===== config.mk =====
export PLATFORM = ihp-sg13g2
export DESIGN_NAME = project_select_ctrl_flat
export DESIGN_NICKNAME = d
export VERILOG_FILES = /design/src/rtl/project_select_ctrl_if.sv /design/src/rtl/project_select_ctrl.sv /design/src/flat_wrapper.sv
export SDC_FILE = /design/constraint.sdc
export NUM_CORES = 1
export LEC_CHECK = 0
export ABC_AREA = 1
export ABC_CLOCK_PERIOD_IN_PS = 1000
export BUFFER_PORTS_ARGS = -buffer_cell sg13g2_buf_2
export CORE_AREA = 25 25 111 156
export DETAILED_ROUTE_END_ITERATION = 8
export DIE_AREA = 0 0 136 181
export HOLD_SLACK_MARGIN = 0.06
export PLACE_DENSITY = 0.67
export SETUP_SLACK_MARGIN = 0.2
export SYNTH_ARGS = -nofsm -noshare
export SYNTH_HDL_FRONTEND = slang
export SYNTH_SLANG_ARGS = --single-unit

===== constraint.sdc =====
create_clock -name wb_clk_i -period 1 [get_ports wb_clk_i]
set_input_delay 0.05 -clock wb_clk_i [delete_from_list [all_inputs] [get_ports wb_clk_i]]
set_output_delay 0.05 -clock wb_clk_i [all_outputs]
set_load 0.03 [all_outputs]

===== src/rtl/project_select_ctrl_if.sv =====
// Wishbone slave bundle for the project-select control register.
// The master modport drives the request side; the slave modport answers with ack/data.
interface project_select_ctrl_if;
   logic        wbs_stb_i;
   logic        wbs_cyc_i;
   logic        wbs_we_i;
   logic [3:0]  wbs_sel_i;
   logic [31:0] wbs_dat_i;
   logic [31:0] wbs_adr_i;
   logic        cfg_ack_o;
   logic [31:0] cfg_dat_o;

   modport master (
      output wbs_stb_i, wbs_cyc_i, wbs_we_i, wbs_sel_i, wbs_dat_i, wbs_adr_i,
      input  cfg_ack_o, cfg_dat_o
   );

   modport slave (
      input  wbs_stb_i, wbs_cyc_i, wbs_we_i, wbs_sel_i, wbs_dat_i, wbs_adr_i,
      output cfg_ack_o, cfg_dat_o
   );
endinterface


===== src/rtl/project_select_ctrl.sv =====
// Selects one of several hosted user projects, gating clocks and sequencing a reset
// pulse on every switch; control comes from a Wishbone register or synchronized pins.
module project_select_ctrl #(
   parameter int unsigned USER_PROJECTS = 4,
   parameter int unsigned CFG_BITS      = $clog2(USER_PROJECTS),
   parameter logic [31:0] CFG_ADDRESS   = 32'h300FFFFC,
   parameter int unsigned RST_CYCLES    = 4
) (
   input  logic                     wb_clk_i,
   input  logic                     wb_rst_i,
   project_select_ctrl_if.slave     wb,
   input  logic [CFG_BITS-1:0]      pin_sel_i,
   output logic [CFG_BITS-1:0]      sel_o,
   output logic [USER_PROJECTS-1:0] clk_en_o,
   output logic [USER_PROJECTS-1:0] proj_rst_o,
   output logic                     switching_o
);

   localparam int unsigned CNT_W = 8;

   typedef enum logic [1:0] {ST_RUN, ST_DRAIN, ST_RESET} state_e;

   state_e                   state_q, state_d;
   logic [CNT_W-1:0]         cnt_q, cnt_d;
   logic [CFG_BITS-1:0]      sel_q, sel_d;
   logic [CFG_BITS-1:0]      reg_sel_q, reg_sel_d;
   logic                     src_q, src_d;
   logic [CFG_BITS-1:0]      sync1_q, sync2_q;
   logic                     live_q;
   logic                     ack_q, ack_d;
   logic [31:0]              dat_q, dat_d;
   logic [USER_PROJECTS-1:0] clk_en_q, clk_en_d;
   logic [USER_PROJECTS-1:0] proj_rst_q, proj_rst_d;
   logic                     switching_q, switching_d;

   logic                     hit;
   logic [31:0]              rdata;
   logic                     pin_ok;
   logic                     target_ok;
   logic [CFG_BITS-1:0]      target;
   logic                     unused_bits;

   function automatic logic [USER_PROJECTS-1:0] onehot(input logic [CFG_BITS-1:0] idx);
      onehot = USER_PROJECTS'(1'b1) << idx;
   endfunction

   assign hit         = wb.wbs_cyc_i & wb.wbs_stb_i & (wb.wbs_adr_i == CFG_ADDRESS);
   assign unused_bits = ^{wb.wbs_sel_i[3:2], wb.wbs_dat_i[31:9]};

   // Register access: single-cycle ack, never back to back; data snapshots pre-write state
   always_comb begin : wb_regs
      ack_d     = hit & ~ack_q;
      reg_sel_d = reg_sel_q;
      src_d     = src_q;
      rdata     = '0;
      rdata[CFG_BITS-1:0] = reg_sel_q;
      rdata[8]            = src_q;
      rdata[16]           = switching_q;
      rdata[31:24]        = 8'(USER_PROJECTS);
      if (ack_d && wb.wbs_we_i) begin
         // Whole low byte is range-checked so out-of-range writes never alias to a valid index
         if (wb.wbs_sel_i[0] && (32'(wb.wbs_dat_i[7:0]) < USER_PROJECTS)) begin
            reg_sel_d = wb.wbs_dat_i[CFG_BITS-1:0];
         end
         if (wb.wbs_sel_i[1]) begin
            src_d = wb.wbs_dat_i[8];
         end
      end
      dat_d = ack_d ? rdata : '0;
   end

   assign pin_ok    = (32'(sync2_q) < USER_PROJECTS);
   assign target    = src_q ? reg_sel_q : sync2_q;
   assign target_ok = src_q | pin_ok;

   // Switch sequencer; outputs are registered from the next-state values
   always_comb begin : fsm_next
      state_d = state_q;
      sel_d   = sel_q;
      cnt_d   = cnt_q;
      case (state_q)
         ST_RUN: begin
            if (target_ok && (target != sel_q)) begin
               state_d = ST_DRAIN;
            end
         end
         ST_DRAIN: begin
            if (!wb.wbs_cyc_i) begin
               if (target_ok) begin
                  sel_d = target;
               end
               cnt_d   = CNT_W'(RST_CYCLES);
               state_d = ST_RESET;
            end
         end
         ST_RESET: begin
            // First cycle after reset release holds the count so the pulse runs with clock enabled
            if (live_q) begin
               cnt_d = (cnt_q == '0) ? '0 : cnt_q - CNT_W'(1);
               if (cnt_q <= CNT_W'(1)) begin
                  state_d = ST_RUN;
               end
            end
         end
         default: state_d = ST_RESET;
      endcase
      switching_d = (state_d != ST_RUN);
      clk_en_d    = onehot(sel_d);
      proj_rst_d  = (state_d == ST_RESET) ? '1 : ~onehot(sel_d);
   end

   always_ff @(posedge wb_clk_i or posedge wb_rst_i) begin
      if (wb_rst_i) begin
         state_q     <= ST_RESET;
         cnt_q       <= CNT_W'(RST_CYCLES);
         sel_q       <= '0;
         reg_sel_q   <= '0;
         src_q       <= 1'b0;
         sync1_q     <= '0;
         sync2_q     <= '0;
         live_q      <= 1'b0;
         ack_q       <= 1'b0;
         dat_q       <= '0;
         clk_en_q    <= '0;
         proj_rst_q  <= '1;
         switching_q <= 1'b1;
      end else begin
         state_q     <= state_d;
         cnt_q       <= cnt_d;
         sel_q       <= sel_d;
         reg_sel_q   <= reg_sel_d;
         src_q       <= src_d;
         sync1_q     <= pin_sel_i;
         sync2_q     <= sync1_q;
         live_q      <= 1'b1;
         ack_q       <= ack_d;
         dat_q       <= dat_d;
         clk_en_q    <= clk_en_d;
         proj_rst_q  <= proj_rst_d;
         switching_q <= switching_d;
      end
   end

   assign sel_o        = sel_q;
   assign clk_en_o     = clk_en_q;
   assign proj_rst_o   = proj_rst_q;
   assign switching_o  = switching_q;
   assign wb.cfg_ack_o = ack_q;
   assign wb.cfg_dat_o = dat_q;

endmodule


===== src/flat_wrapper.sv =====
// flat-port wrapper written by rule: the top's interface ports become plain ports
module project_select_ctrl_flat 
#(
   parameter int unsigned USER_PROJECTS = 4,
   parameter int unsigned CFG_BITS      = $clog2(USER_PROJECTS),
   parameter logic [31:0] CFG_ADDRESS   = 32'h300FFFFC,
   parameter int unsigned RST_CYCLES    = 4
)
  (wb_clk_i, wb_rst_i, pin_sel_i, sel_o, clk_en_o, proj_rst_o, switching_o, wb_wbs_stb_i, wb_wbs_cyc_i, wb_wbs_we_i, wb_wbs_sel_i, wb_wbs_dat_i, wb_wbs_adr_i, wb_cfg_ack_o, wb_cfg_dat_o);
  project_select_ctrl_if wb_i ();
  input  logic wb_clk_i;
  input  logic wb_rst_i;
  input  logic [CFG_BITS-1:0] pin_sel_i;
  output logic [CFG_BITS-1:0] sel_o;
  output logic [USER_PROJECTS-1:0] clk_en_o;
  output logic [USER_PROJECTS-1:0] proj_rst_o;
  output logic switching_o;
  input wire logic [$bits(wb_i.wbs_stb_i)-1:0] wb_wbs_stb_i;
  input wire logic [$bits(wb_i.wbs_cyc_i)-1:0] wb_wbs_cyc_i;
  input wire logic [$bits(wb_i.wbs_we_i)-1:0] wb_wbs_we_i;
  input wire logic [$bits(wb_i.wbs_sel_i)-1:0] wb_wbs_sel_i;
  input wire logic [$bits(wb_i.wbs_dat_i)-1:0] wb_wbs_dat_i;
  input wire logic [$bits(wb_i.wbs_adr_i)-1:0] wb_wbs_adr_i;
  output wire logic [$bits(wb_i.cfg_ack_o)-1:0] wb_cfg_ack_o;
  output wire logic [$bits(wb_i.cfg_dat_o)-1:0] wb_cfg_dat_o;
  assign wb_i.wbs_stb_i = wb_wbs_stb_i;
  assign wb_i.wbs_cyc_i = wb_wbs_cyc_i;
  assign wb_i.wbs_we_i = wb_wbs_we_i;
  assign wb_i.wbs_sel_i = wb_wbs_sel_i;
  assign wb_i.wbs_dat_i = wb_wbs_dat_i;
  assign wb_i.wbs_adr_i = wb_wbs_adr_i;
  assign wb_cfg_ack_o = wb_i.cfg_ack_o;
  assign wb_cfg_dat_o = wb_i.cfg_dat_o;
  project_select_ctrl #(.USER_PROJECTS(USER_PROJECTS), .CFG_BITS(CFG_BITS), .CFG_ADDRESS(CFG_ADDRESS), .RST_CYCLES(RST_CYCLES)) u_core (.wb_clk_i(wb_clk_i), .wb_rst_i(wb_rst_i), .wb(wb_i), .pin_sel_i(pin_sel_i), .sel_o(sel_o), .clk_en_o(clk_en_o), .proj_rst_o(proj_rst_o), .switching_o(switching_o));
endmodule

# Word-level counts from Yosys, hierarchy flattened

Index checks and enable logic that the tools add are counted.

Register bits: 62
Latch bits: 0
RAM bits: 0
Bits in read-only memories: 0
Bits of input ports: 75
Output and inout bits: 44
Word-level logic and storage cells: 52
Memories kept: 0

Add/subtract/negate cells: 1
Multiply operators: 0
Div/mod/pow operators: 0
$lt $le $gt $ge: 2
Equality and inequality tests: 7
Shifts and indexed selects: 1
Multiplexer cells: 14
Bitwise logic cells: 5
Reductions and logical operators: 9

Operators with widths:

| operator                                                                     | number |
|---|---|
| 32-bit by 30-bit == test with 1-bit output, second input constant            | 1 |
| 27-bit two-way mux                                                           | 1 |
| 8-bit two-way mux                                                            | 3 |
| 8-bit case mux with 2 select lines                                           | 1 |
| 2-bit two-way mux                                                            | 7 |
| 8-bit by 1-bit <= comparator with 1-bit output, second input constant        | 1 |
| 8-bit logical NOT                                                            | 1 |
| 8-bit by 3-bit less-than comparator with 1-bit output, second input constant | 1 |
| 8-bit by 1-bit subtractor with 8-bit output, second input constant           | 1 |
| 2-bit case mux with 3 select lines                                           | 1 |
| 2-bit == test, second input constant                                         | 2 |
| 4-bit two-way mux                                                            | 1 |
| 4-bit inverter                                                               | 1 |
| 2-bit AND reduction                                                          | 2 |
| 2-bit nonzero test                                                           | 2 |
| 1-bit by 2-bit << shifter with 4-bit output, first input constant            | 1 |
| 1-bit bitwise AND                                                            | 3 |
| 3-bit AND reduction                                                          | 1 |
| 2-bit by 1-bit == test with 1-bit output, second input constant              | 1 |
| 1-bit logical AND                                                            | 2 |
| 2-bit logical NOT                                                            | 1 |
| 2-bit by 1-bit != test with 1-bit output, second input constant              | 1 |
| 2-bit != test                                                                | 1 |
| 2-bit != test, second input constant                                         | 1 |
| 1-bit inverter                                                               | 1 |

# Logic depth before layout (Yosys ltp)

Gate-level depths: netlist (run 1).

Depth in word-level cells: 6
Gate-level depth with buffers: 9
Mapped depth without buffers: 9

# Worst setup path after synthesis (run 1)

No wires, ideal clock.

Path kind: reg2reg
Start: reg u_core.cnt_q[0]
End: reg u_core.cnt_q[6]
Setup time: 0.122 ns
Arrival: 0.760 ns
Data required time: 0.878 ns
Path slack: 0.117 ns
Stages on the path, launching flop included: 9
Buffers on the path: 0
Clock period less this slack: 0.883 ns
Cells stage by stage: dfrbpq_1 -> nor3_2 -> nand2_2 -> nor2_2 -> inv_2 -> nor2_2 -> nor2_2 -> o21ai_1 -> o21ai_1

Longest elaborated chain between the ends: 4
Elaborated cells on any way between the ends: 5
Those cells by class: add/sub (1); mux (3); reduce/logical (1)

RTL lines:

| item                                                                                    | line                       | RTL |
|---|---|---|
| from (decl)                                                                             | project_select_ctrl.sv:24  | `logic [CNT_W-1:0] cnt_q, cnt_d;` |
| from (signal assigned)                                                                  | project_select_ctrl.sv:115 | `cnt_q <= CNT_W'(RST_CYCLES);` |
| from (signal assigned)                                                                  | project_select_ctrl.sv:129 | `cnt_q <= cnt_d;` |
| 8-bit by 1-bit subtractor with 8-bit output / 8-bit logical NOT (equally long branches) | project_select_ctrl.sv:99  | `cnt_d = (cnt_q == '0) ? '0 : cnt_q - CNT_W'(1);` |
| 8-bit two-way mux *                                                                     | project_select_ctrl.sv:99  |  |
| 8-bit two-way mux *                                                                     | project_select_ctrl.sv:98  | `if (live_q) begin` |
| 8-bit case mux with 2 select lines *                                                    | project_select_ctrl.sv:81  | `case (state_q)` |

Every way passes the cells marked *; elsewhere a longest branch is shown, timed or not. The select of a mux whose other input is x is not followed.
A chain may end at the register's enable or synchronous reset.

# Final worst setup path (run 1)

Start: reg u_core.state_q[0]
End: reg u_core.cnt_q[6]

Longest elaborated chain between the ends: 3
Elaborated cells on any way between the ends: 7
Those cells by class: eq/ne (4); mux (1); reduce/logical (2)

RTL lines:

| item                                                                             | line                       | RTL |
|---|---|---|
| from (decl)                                                                      | project_select_ctrl.sv:23  | `state_e state_q, state_d;` |
| from (signal assigned)                                                           | project_select_ctrl.sv:128 | `state_q <= state_d;` |
| 2-bit == test / 2-bit by 1-bit == test with 1-bit output (equally long branches) | project_select_ctrl.sv:81  |  |
| 2-bit by 1-bit != test with 1-bit output (no line), or another cell as far along | n/a                        |  |
| 3-bit AND reduction (no line)                                                    | n/a                        |  |

Parallel ways exist; a longest one is shown, timed or not.

==> results of run 1 <==
synth_stat cells, types with 6 or more instances:
master	count	area (sq um)
inv_1	25	136
nand3_1	11	99.8
nor2b_1	8	72.6
nor2_1	13	94.3
nand2_1	23	167
a21oi_1	6	54.4
dfrbpq_1	34	1670
buf_1	28	203
nor2_2	16	174
o21ai_1	9	81.6
nand2_2	10	109
final cells by class:
| type | instances | area (sq um) |
|---|---|---|
| Fill cell | 692 | 6460 |
| Timing Repair Buffer | 114 | 1060 |
| Tie cell | 28 | 203 |
| Sequential cell | 34 | 1680 |
| Multi-Input combinational cell | 119 | 1220 |
| Inverter | 31 | 191 |
| Clock buffer | 9 | 131 |
| Clock inverter | 6 | 32.7 |
registers in the layout, summed over array words and instances, names as in the netlist, 2 cells and up:
name,count
u_core.clk_en_o,4
u_core.cnt_q,8
u_core.proj_rst_o,4
u_core.reg_sel_q,2
u_core.sel_o,2
u_core.state_q,2
u_core.sync1_q,2
u_core.sync2_q,2
u_core.wb.cfg_dat_o,5
where the power goes:
group | switching, W | internal [W]
sequential | 0.0000944 | 0.00229
clock | 0.000306 | 0.000347
combinational | 0.000824 | 0.000576
worst max-delay path: stages (launching register included):
cell and delay (ns):
dfrbpq_2 0.20, inv_4 0.03, nand3_1 0.15, buf_2 0.13
nor2_2 0.15, o21ai_1 0.09, o21ai_1 0.05
routing by layer:
| metal | up-vias | GRT usage, % |
|---|---|---|
| Metal1 | 882 | - |
| Metal2 | 628 | 10.2 |
| Metal3 | 18 | 7.18 |
| Metal4 | 0 | 0 |
| Metal5 | - | 0 |
path summary, 6_finish.rpt:
path,start,endpoint,slack (ns),cells past startpoint
worst max-delay path,u_core.state_q[0],u_core.cnt_q[6],0.08,6
worst min-delay path,wb_rst_i,u_core.sel_o[1],0.09,2
worst max register to register,u_core.state_q[0],u_core.cnt_q[6],0.08,6
worst min register to register,u_core.sync1_q[1],u_core.sync2_q[1],0.19,0
max in group asynchronous,wb_rst_i,u_core.proj_rst_o[2],0.63,3
min in group wb_clk_i,wb_wbs_sel_i[0],u_core.reg_sel_q[1],0.11,5
kinds of logic (layout without fill, tap and decap cells):
kind of cell | count (synthesis) | in the layout | share of synthesized area (%)
simple gates | 96 | 96 | 27.6
buf+inv | 59 | 160 | 12.1
flops | 34 | 34 | 51.7
compound gates | 17 | 17 | 5.13
xor+xnor | 4 | 4 | 1.80
other cells | 2 | 28 | 0.451
mux | 2 | 2 | 1.13
stage by stage:
step	power (W)	instances	area [sq um]
global route	0.00467	341	4520
CTS	0.00441	335	4450
finish	0.00444	341	4520
floorplan	0.00319	240	3420
global placement	0.00351	290	3910
detailed placement	0.00353	290	3910
what timing repair did:
action                     4_1_cts  5_1_grt
hold endpoints to repair         5        1
setup buffers                   22        5
pin swaps                        7       10
setup endpoints to repair       26       26
resized for setup               16        4
hold buffers                     8        1
==> flow_metrics.env, run 1 <==
export IMPL_metal4WireLength_microns=128
export IMPL_dieArea_sq_um=24600
export IMPL_setup_tns_ns=0
export IMPL_top_layer_used="Metal4"
export IMPL_cts_buffers_inserted=9
export IMPL_via_count=1528
export IMPL_netlist_area_sq_um=3220
export IMPL_antenna_cells=0
export IMPL_setup_violations=0
export IMPL_clock_path_buffers=2
export IMPL_wl_metal3_mm=3.54
export IMPL_worstPathRequired_ns=1.09
export IMPL_hold_viol_final=0
export IMPL_place_hpwl_mm=6.11
export IMPL_port_buffers=66
export IMPL_fmax_ghz=1.09
export IMPL_pre_cts_ws_ns=0.0366
export IMPL_drive_gt1_share_pct=41.6
export IMPL_holdWs_ns=0.0878
export IMPL_rsz0062_at_grt="yes"
export IMPL_cp_arrival_ns=1.01
export IMPL_start_kind="flip-flop"
export IMPL_antenna_found_initial=0
export IMPL_cp_max_fo=6
export IMPL_cts_htree_levels=3
export IMPL_wl_mm=7.67
export IMPL_first_pass_iters=4
export IMPL_cts_clk_slew_worst_paths_ns=0.04
export IMPL_worstMarginPinSlew_ns=0.215
export IMPL_syn_area_per_cell_sq_um=15.0
export IMPL_drt_initial_drc_count=61
export IMPL_setup_ws_ns=0.0798
export IMPL_cap_viol_max_count=0
export IMPL_yosysSeqAreaShare_pct=51.7
export IMPL_metal2_length_mm=4.00
export IMPL_avgViaCountPerCell=4.48
export IMPL_worstHoldPathType="primary input to async pin"
export IMPL_power_leakage_nw=428
export IMPL_yosysWarnings=1
export IMPL_wl_per_cell_microns=22.5
export IMPL_syn_inst=214
export IMPL_grt_pass1_vias=1580
export IMPL_grt_max_degree=9
export IMPL_nNetsFinal=412
export IMPL_skew_ns=0.00645
export IMPL_slew_violations=0
export IMPL_final_common_cell="buf_2"
export IMPL_clock_latency_ns=0.22
export IMPL_clock_sinks=34
export IMPL_fanout_violations=0
export IMPL_utilization_pct=41.1
export IMPL_gp_congestion=0.617
export IMPL_tritoncts="done"
export IMPL_cp_end_kind="flip-flop"
export IMPL_cts_root_buf="buf_4"
export IMPL_die_x_microns=136
export IMPL_ir_worst_vdd_mv=6.02
export IMPL_p_per_area_nw_per_um2=983
export IMPL_std_cell_rows=34
export IMPL_mostFrequentLayoutCells="buf_2, buf_1, inv_1, tielo, dfrbpq_1"
export IMPL_drc=0
export IMPL_min_period_over_period_pct=92.0
export IMPL_ys_flop_type="dfrbpq_1"
export IMPL_ant_nets=0
export IMPL_layout_min_cycle_time_ns=0.920
export IMPL_die_y_microns=181
export IMPL_grt_total_usage_pct=4.29
export IMPL_crit_type="flip-flop to flip-flop"
export IMPL_relSlewSlack_pct=91.4
export IMPL_well_tap_count=0
export IMPL_grt_pass1_wl_mm=11.1
export IMPL_area_delta_synth_final_pct=40.3
export IMPL_start_util_pct=29.3
export IMPL_synth_cell_type_count=24
export IMPL_synth_seq_cells=34
export IMPL_core_area_sq_um=11000
export IMPL_boundaryPins=119
export IMPL_grt_overflow_total=0
export IMPL_status="completed"
(Power assumes the default switching activity.)
==> inputs of run 2 (changes only) <==
PLACE_DENSITY = default   (was 0.67)
==> run 2 against run 1 <==
Compared with the run above:
- core utilization down 0.066 points
- first-iteration DRC count fell by 3.3%
- critical path depth up 1
- final cell count decreased by 0.29%
- sequential cell count did not move
- sequential power barely moved
- die area is the same
==> flow_metrics.env, run 2 (synthesis gave the netlist of run 1 again) <==
export IMPL_worstMarginPinSlew_ns=0.216
export IMPL_clock_latency_ns=0.22
export IMPL_whs_path_depth=5
export IMPL_dieArea_sq_um=24600
export IMPL_relSlewSlack_pct=91.4
export IMPL_port_buffers=66
export IMPL_antenna_found_initial=0
export IMPL_crit_path_max_incr_delay_ns=0.20
export IMPL_area_delta_synth_final_pct=40.1
export IMPL_r2r_start="u_core.state_q[0]"
export IMPL_r2r_cells=7
export IMPL_antenna_cells=0
export IMPL_via_count=1544
export IMPL_start_kind="flip-flop"
export IMPL_ir_worst_vdd_mv=9.73
export IMPL_min_period_over_period_pct=94.4
export IMPL_first_pass_iters=4
export IMPL_cp_num_buf_inv=3
export IMPL_setup_tns_ns=0
export IMPL_crit_type="flip-flop to flip-flop"
export IMPL_place_hpwl_mm=6.05
export IMPL_grt_pass1_wl_mm=11.1
export IMPL_start_util_pct=29.3
export IMPL_grt_overflow_total=0
export IMPL_clock_sinks=34
export IMPL_grt_max_degree=9
export IMPL_p_per_area_nw_per_um2=990
export IMPL_skew_ns=0.00599
export IMPL_tritoncts="done"
export IMPL_rr_endpoint="u_core.proj_rst_o[3]"
export IMPL_power_leakage_nw=426
export IMPL_largest_reg_flops=8
export IMPL_seqCellArea_sq_um=1680
export IMPL_crit_family="simple AND/OR/NAND/NOR gates"
export IMPL_worstHoldPathType="primary input to flip-flop"
export IMPL_worstPathRequired_ns=1.11
export IMPL_top_register="u_core.cnt_q"
export IMPL_gp_congestion=0.603
export IMPL_status="completed"
export IMPL_layout_min_cycle_time_ns=0.944
export IMPL_mostFrequentLayoutCells="buf_2, buf_1, inv_1, tielo, dfrbpq_1"
export IMPL_dp_cells=287
export IMPL_wl_mm=7.79
export IMPL_drt_initial_drc_count=59
export IMPL_final_common_cell="buf_2"
export IMPL_fmax_ghz=1.06
export IMPL_min_from="wb_wbs_sel_i[0]"
export IMPL_cts_htree_levels=3
export IMPL_drc=0
export IMPL_crit_slowest_cell="dfrbpq_2"
export IMPL_cp_common_cell="buf_1"
export IMPL_ant_nets=0
export IMPL_cts_root_buf="buf_4"
export IMPL_setup_violations=0
export IMPL_slew_violations=0
export IMPL_cp_arrival_ns=1.05
export IMPL_min_to="u_core.reg_sel_q[1]"
export IMPL_die_x_microns=136
export IMPL_well_tap_count=0
export IMPL_utilization_pct=41.1
export IMPL_grt_pass1_vias=1588
export IMPL_core_area_sq_um=11000
export IMPL_cap_viol_max_count=0
export IMPL_rrSetupSlack_ns=0.06
export IMPL_cp_end_kind="flip-flop"
export IMPL_drive_gt1_share_pct=42.6
export IMPL_crit_chain="inv_4 -> nor3_2 -> buf_1 -> a21oi_2 -> buf_1 -> nor2_2 -> nor2b_1"
export IMPL_layout_cells_non_filler=340
export IMPL_rsz0062_at_grt="yes"
export IMPL_nNetsFinal=410
export IMPL_avgViaCountPerCell=4.54
export IMPL_hold_viol_final=0
export IMPL_cp_max_fo=5
export IMPL_std_cell_rows=34
export IMPL_wl_per_cell_microns=22.9
export IMPL_holdWs_ns=0.0944
export IMPL_clock_path_buffers=2
export IMPL_boundaryPins=119
export IMPL_n_fill_cell=702
export IMPL_cts_clk_slew_worst_paths_ns=0.04
export IMPL_fanout_violations=0
export IMPL_die_y_microns=181
export IMPL_grt_total_usage_pct=4.35
export IMPL_multi_input_area_sq_um=1220
export IMPL_cts_buffers_inserted=9
==> run 2: layer usage <==
layer	wire (microns)	GRT usage (%)	up-vias
Metal1	-	-	885
Metal2	4130	10.9	625
Metal3	3370	6.89	34
Metal4	289	0	0
Metal5	0	0	-
==> run 2: where the power goes <==
group          internal, W  switching, W  total, W
clock network     0.000358      0.000323  0.000681
logic             0.000572      0.000820   0.00139
registers          0.00229     0.0000976   0.00239
==> run 2: worst max path at each step <==
stage,start,to,slack [ns],cells after the start
after floorplan,u_core.cnt_q[0],u_core.cnt_q[6],0.13,8
after global placement,u_core.state_q[0],u_core.proj_rst_o[0],0.07,7
after detailed placement,u_core.cnt_q[3],u_core.cnt_q[0],0.03,8
after CTS,u_core.cnt_q[5],u_core.cnt_q[0],0.1,8
after global routing,u_core.state_q[0],u_core.proj_rst_o[2],0.001,7
final,u_core.state_q[0],u_core.proj_rst_o[3],0.06,7
==> run 2: repair_timing <==
| item | CTS | global route |
|---|---|---|
| endpoints found under the setup margin | 27 | 28 |
| setup buffers | 15 | 13 |
| pin swaps | 12 | 10 |
| hold buffers | 9 | 0 |
| hold endpoints to repair | 5 | 0 |
| gates resized for setup | 11 | 11 |
==> run 2: worst register-to-register path: cells and delay by family, from the launching register on <==
family	cells	stage delay [ns]
simple gates	3	0.31
buf+inv	3	0.24
flops	1	0.20
compound gates	1	0.08
==> run 2: through the flow <==
step           setup WS, ns  power [W]  cell area (sq um)
6_report             0.0565    0.00446               4510
5_1_grt             0.00131    0.00469               4510
4_1_cts              0.0987    0.00435               4380
3_5_place_dp         0.0278    0.00353               3900
3_3_place_gp         0.0651    0.00351               3900
2_1_floorplan         0.131    0.00319               3420
==> run 2: cell type report <==
type	count	area share [%]
flip-flops and latches	34	37.3
multi-input cells	119	27.0
repair buffers	112	23.2
tie cells	28	4.51
inverters	31	4.23
clock buffers	10	3.06
clock inverters	6	0.724
==> inputs of run 3 (changes only) <==
CELL_PAD_IN_SITES_DETAIL_PLACEMENT = 1   (was default)
CELL_PAD_IN_SITES_GLOBAL_PLACEMENT = 1   (was default)
CTS_BUF_LIST = sg13g2_buf_8   (was default)
PLACE_DENSITY_LB_ADDON = 0.1   (was default)
SKIP_LAST_GASP = 1   (was default)
==> run 3 against run 2 <==
Compared with the run above:
- clock power rose by 56%
- combinational power rose by 4%
- register-to-register slack improved by 0.03 ns
- die area did not move
- fmax rose by 3.0%
- power rose by 9.5%
- largest power group unchanged
- non-clock buffer count fell by 2
- global-route usage rose by 0.43 points
- design area rose by 0.56%
- sequential cell count did not move
- core utilization rose by 0.23 points
==> flow_metrics.env, run 3 (synthesis gave the netlist of run 1 again) <==
export IMPL_relSlewSlack_pct=90.9
export IMPL_port_buffers=66
export IMPL_avgViaCountPerCell=4.25
export IMPL_antenna_cells=0
export IMPL_cp_num_buf_inv=3
export IMPL_ant_nets=0
export IMPL_boundaryPins=119
export IMPL_metal4WireLength_microns=0
export IMPL_cts_htree_levels=3
export IMPL_die_y_microns=181
export IMPL_clock_latency_ns=0.17
export IMPL_wl_per_cell_microns=24.9
export IMPL_worstPathRequired_ns=1.04
export IMPL_crit_family="compound AO/OA/AOI/OAI gates"
export IMPL_fanout_violations=0
export IMPL_status="completed"
export IMPL_grt_total_usage_pct=4.78
export IMPL_cp_end_kind="flip-flop"
export IMPL_slew_violations=0
export IMPL_grt_pass1_wl_mm=12.3
export IMPL_worstHoldPathType="primary input to flip-flop"
export IMPL_metal2_usage_pct=12.7
export IMPL_wl_metal3_mm=3.28
export IMPL_cp_common_cell="buf_1"
export IMPL_setup_violations=0
export IMPL_antenna_found_initial=0
export IMPL_crit_path_max_incr_delay_ns=0.20
export IMPL_drive_gt1_share_pct=42.0
export IMPL_setup_tns_ns=0
export IMPL_first_pass_iters=4
export IMPL_cts_clk_slew_worst_paths_ns=0.03
export IMPL_busiest_layer="Metal2"
export IMPL_grt_max_degree=9
export IMPL_n_fill_cell=825
export IMPL_final_common_cell="buf_2"
export IMPL_cts_buffers_inserted=9
export IMPL_layout_min_cycle_time_ns=0.916
export IMPL_hold_viol_final=0
export IMPL_largest_reg_flops=8
export IMPL_tritoncts="done"
export IMPL_area_delta_synth_final_pct=40.9
export IMPL_crit_type="flip-flop to flip-flop"
export IMPL_drt_initial_drc_count=43
export IMPL_pre_cts_ws_ns=0.0366
export IMPL_clock_sinks=34
export IMPL_metal2_length_mm=5.13
export IMPL_mostFrequentLayoutCells="buf_2, buf_1, inv_1, tielo, dfrbpq_1"
export IMPL_core_area_sq_um=11000
export IMPL_crit_slowest_cell="dfrbpq_2"
export IMPL_start_kind="flip-flop"
export IMPL_cp_max_fo=4
export IMPL_via_count=1436
export IMPL_grt_util_metal3_pct=6.93
export IMPL_die_x_microns=136
export IMPL_start_util_pct=29.3
export IMPL_cap_viol_max_count=0
export IMPL_std_cell_rows=34
export IMPL_finalPower_w=0.00489
export IMPL_crit_chain="nor3_2 -> buf_1 -> buf_1 -> buf_1 -> a21oi_1 -> o21ai_1 -> o21ai_1"
export IMPL_power_leakage_nw=393
export IMPL_place_hpwl_mm=6.93
export IMPL_ir_worst_vdd_mv=5.71
export IMPL_setup_ws_ns=0.0842
export IMPL_grt_overflow_total=0
export IMPL_grt_pass1_vias=1659
export IMPL_p_per_area_nw_per_um2=1080
export IMPL_nNetsFinal=408
export IMPL_cp_arrival_ns=0.96
export IMPL_cts_root_buf="buf_8"
export IMPL_fmax_ghz=1.09
export IMPL_drc=0
export IMPL_top_register="u_core.cnt_q"
export IMPL_clock_path_buffers=2
export IMPL_gp_congestion=0.544
export IMPL_wl_mm=8.41
export IMPL_metal4_usage_pct=0
export IMPL_worstMarginPinSlew_ns=0.229
export IMPL_skew_ns=0.00201
export IMPL_min_period_over_period_pct=91.6
export IMPL_well_tap_count=0
export IMPL_dieArea_sq_um=24600
export IMPL_rsz0062_at_grt="yes"
[run 3: cell types whose count changed in the layout (fill, tap and decap cells not counted), moves of 2 or more]
cell	before	now
dlygate4sd3_1	9	5
dfrbpq_1	25	27
dfrbpq_2	9	7
buf_4	10	1
buf_8	1	10
[run 3: what timing repair did]
item / CTS / global route
hold endpoints to repair: 5 / 0
hold buffers: 5 / 0
endpoints found under the setup margin: 27 / 29
pin swaps: 11 / 12
setup buffers: 21 / 5
resized for setup: 12 / 6
[run 3: where the power goes]
group          total, W  switching (W)  internal, W
combinational   0.00144       0.000848     0.000593
clock           0.00106       0.000379     0.000680
sequential      0.00239      0.0000923      0.00229
[run 3: path summary, 6_finish.rpt]
check	start	to	slack, ns	depth (start not counted)
setup reg to reg	u_core.cnt_q[5]	u_core.cnt_q[6]	0.08	7
hold / removal	wb_wbs_sel_i[1]	u_core.src_q	0.07	3
min in group asynchronous	wb_rst_i	u_core.proj_rst_o[1]	0.16	2
hold reg to reg	u_core.sync1_q[1]	u_core.sync2_q[1]	0.19	0
max in group asynchronous	wb_rst_i	u_core.cnt_q[6]	0.54	3
setup / recovery	u_core.cnt_q[5]	u_core.cnt_q[6]	0.08	7
[run 3: area by class of cell]
class                      count  area [sq um]  share of cell area, %
tie                           28           203                   4.48
sequential                    34          1680                   37.0
clock inverter                 7          38.1                  0.840
timing repair buffer         110           996                   22.0
inverter                      31           192                   4.24
clock buffer                   9           212                   4.68
multi-input combinational    119          1210                   26.8
[run 3: worst min-delay path, stage by stage]
cell,delay [ns]
buf_2,0.06
nand3_1,0.04
nand2_1,0.04
[run 3: per-layer routing]
layer   up-vias  share of wire (%)
Metal5        -                  0
Metal4        0                  0
Metal3        0                 39
Metal2      559                 61
Metal1      877                  -
[run 3: metrics by stage]
stage	instances	hold slack (ns)	area (sq um)	util, %
after floorplan	240	0.0822	3420	-
after global placement	291	0.143	3920	35.7
after detailed placement	291	0.142	3920	35.7
after CTS	333	0.0651	4470	40.7
after global routing	338	0.0719	4530	41.3
final	338	0.0690	4530	41.3
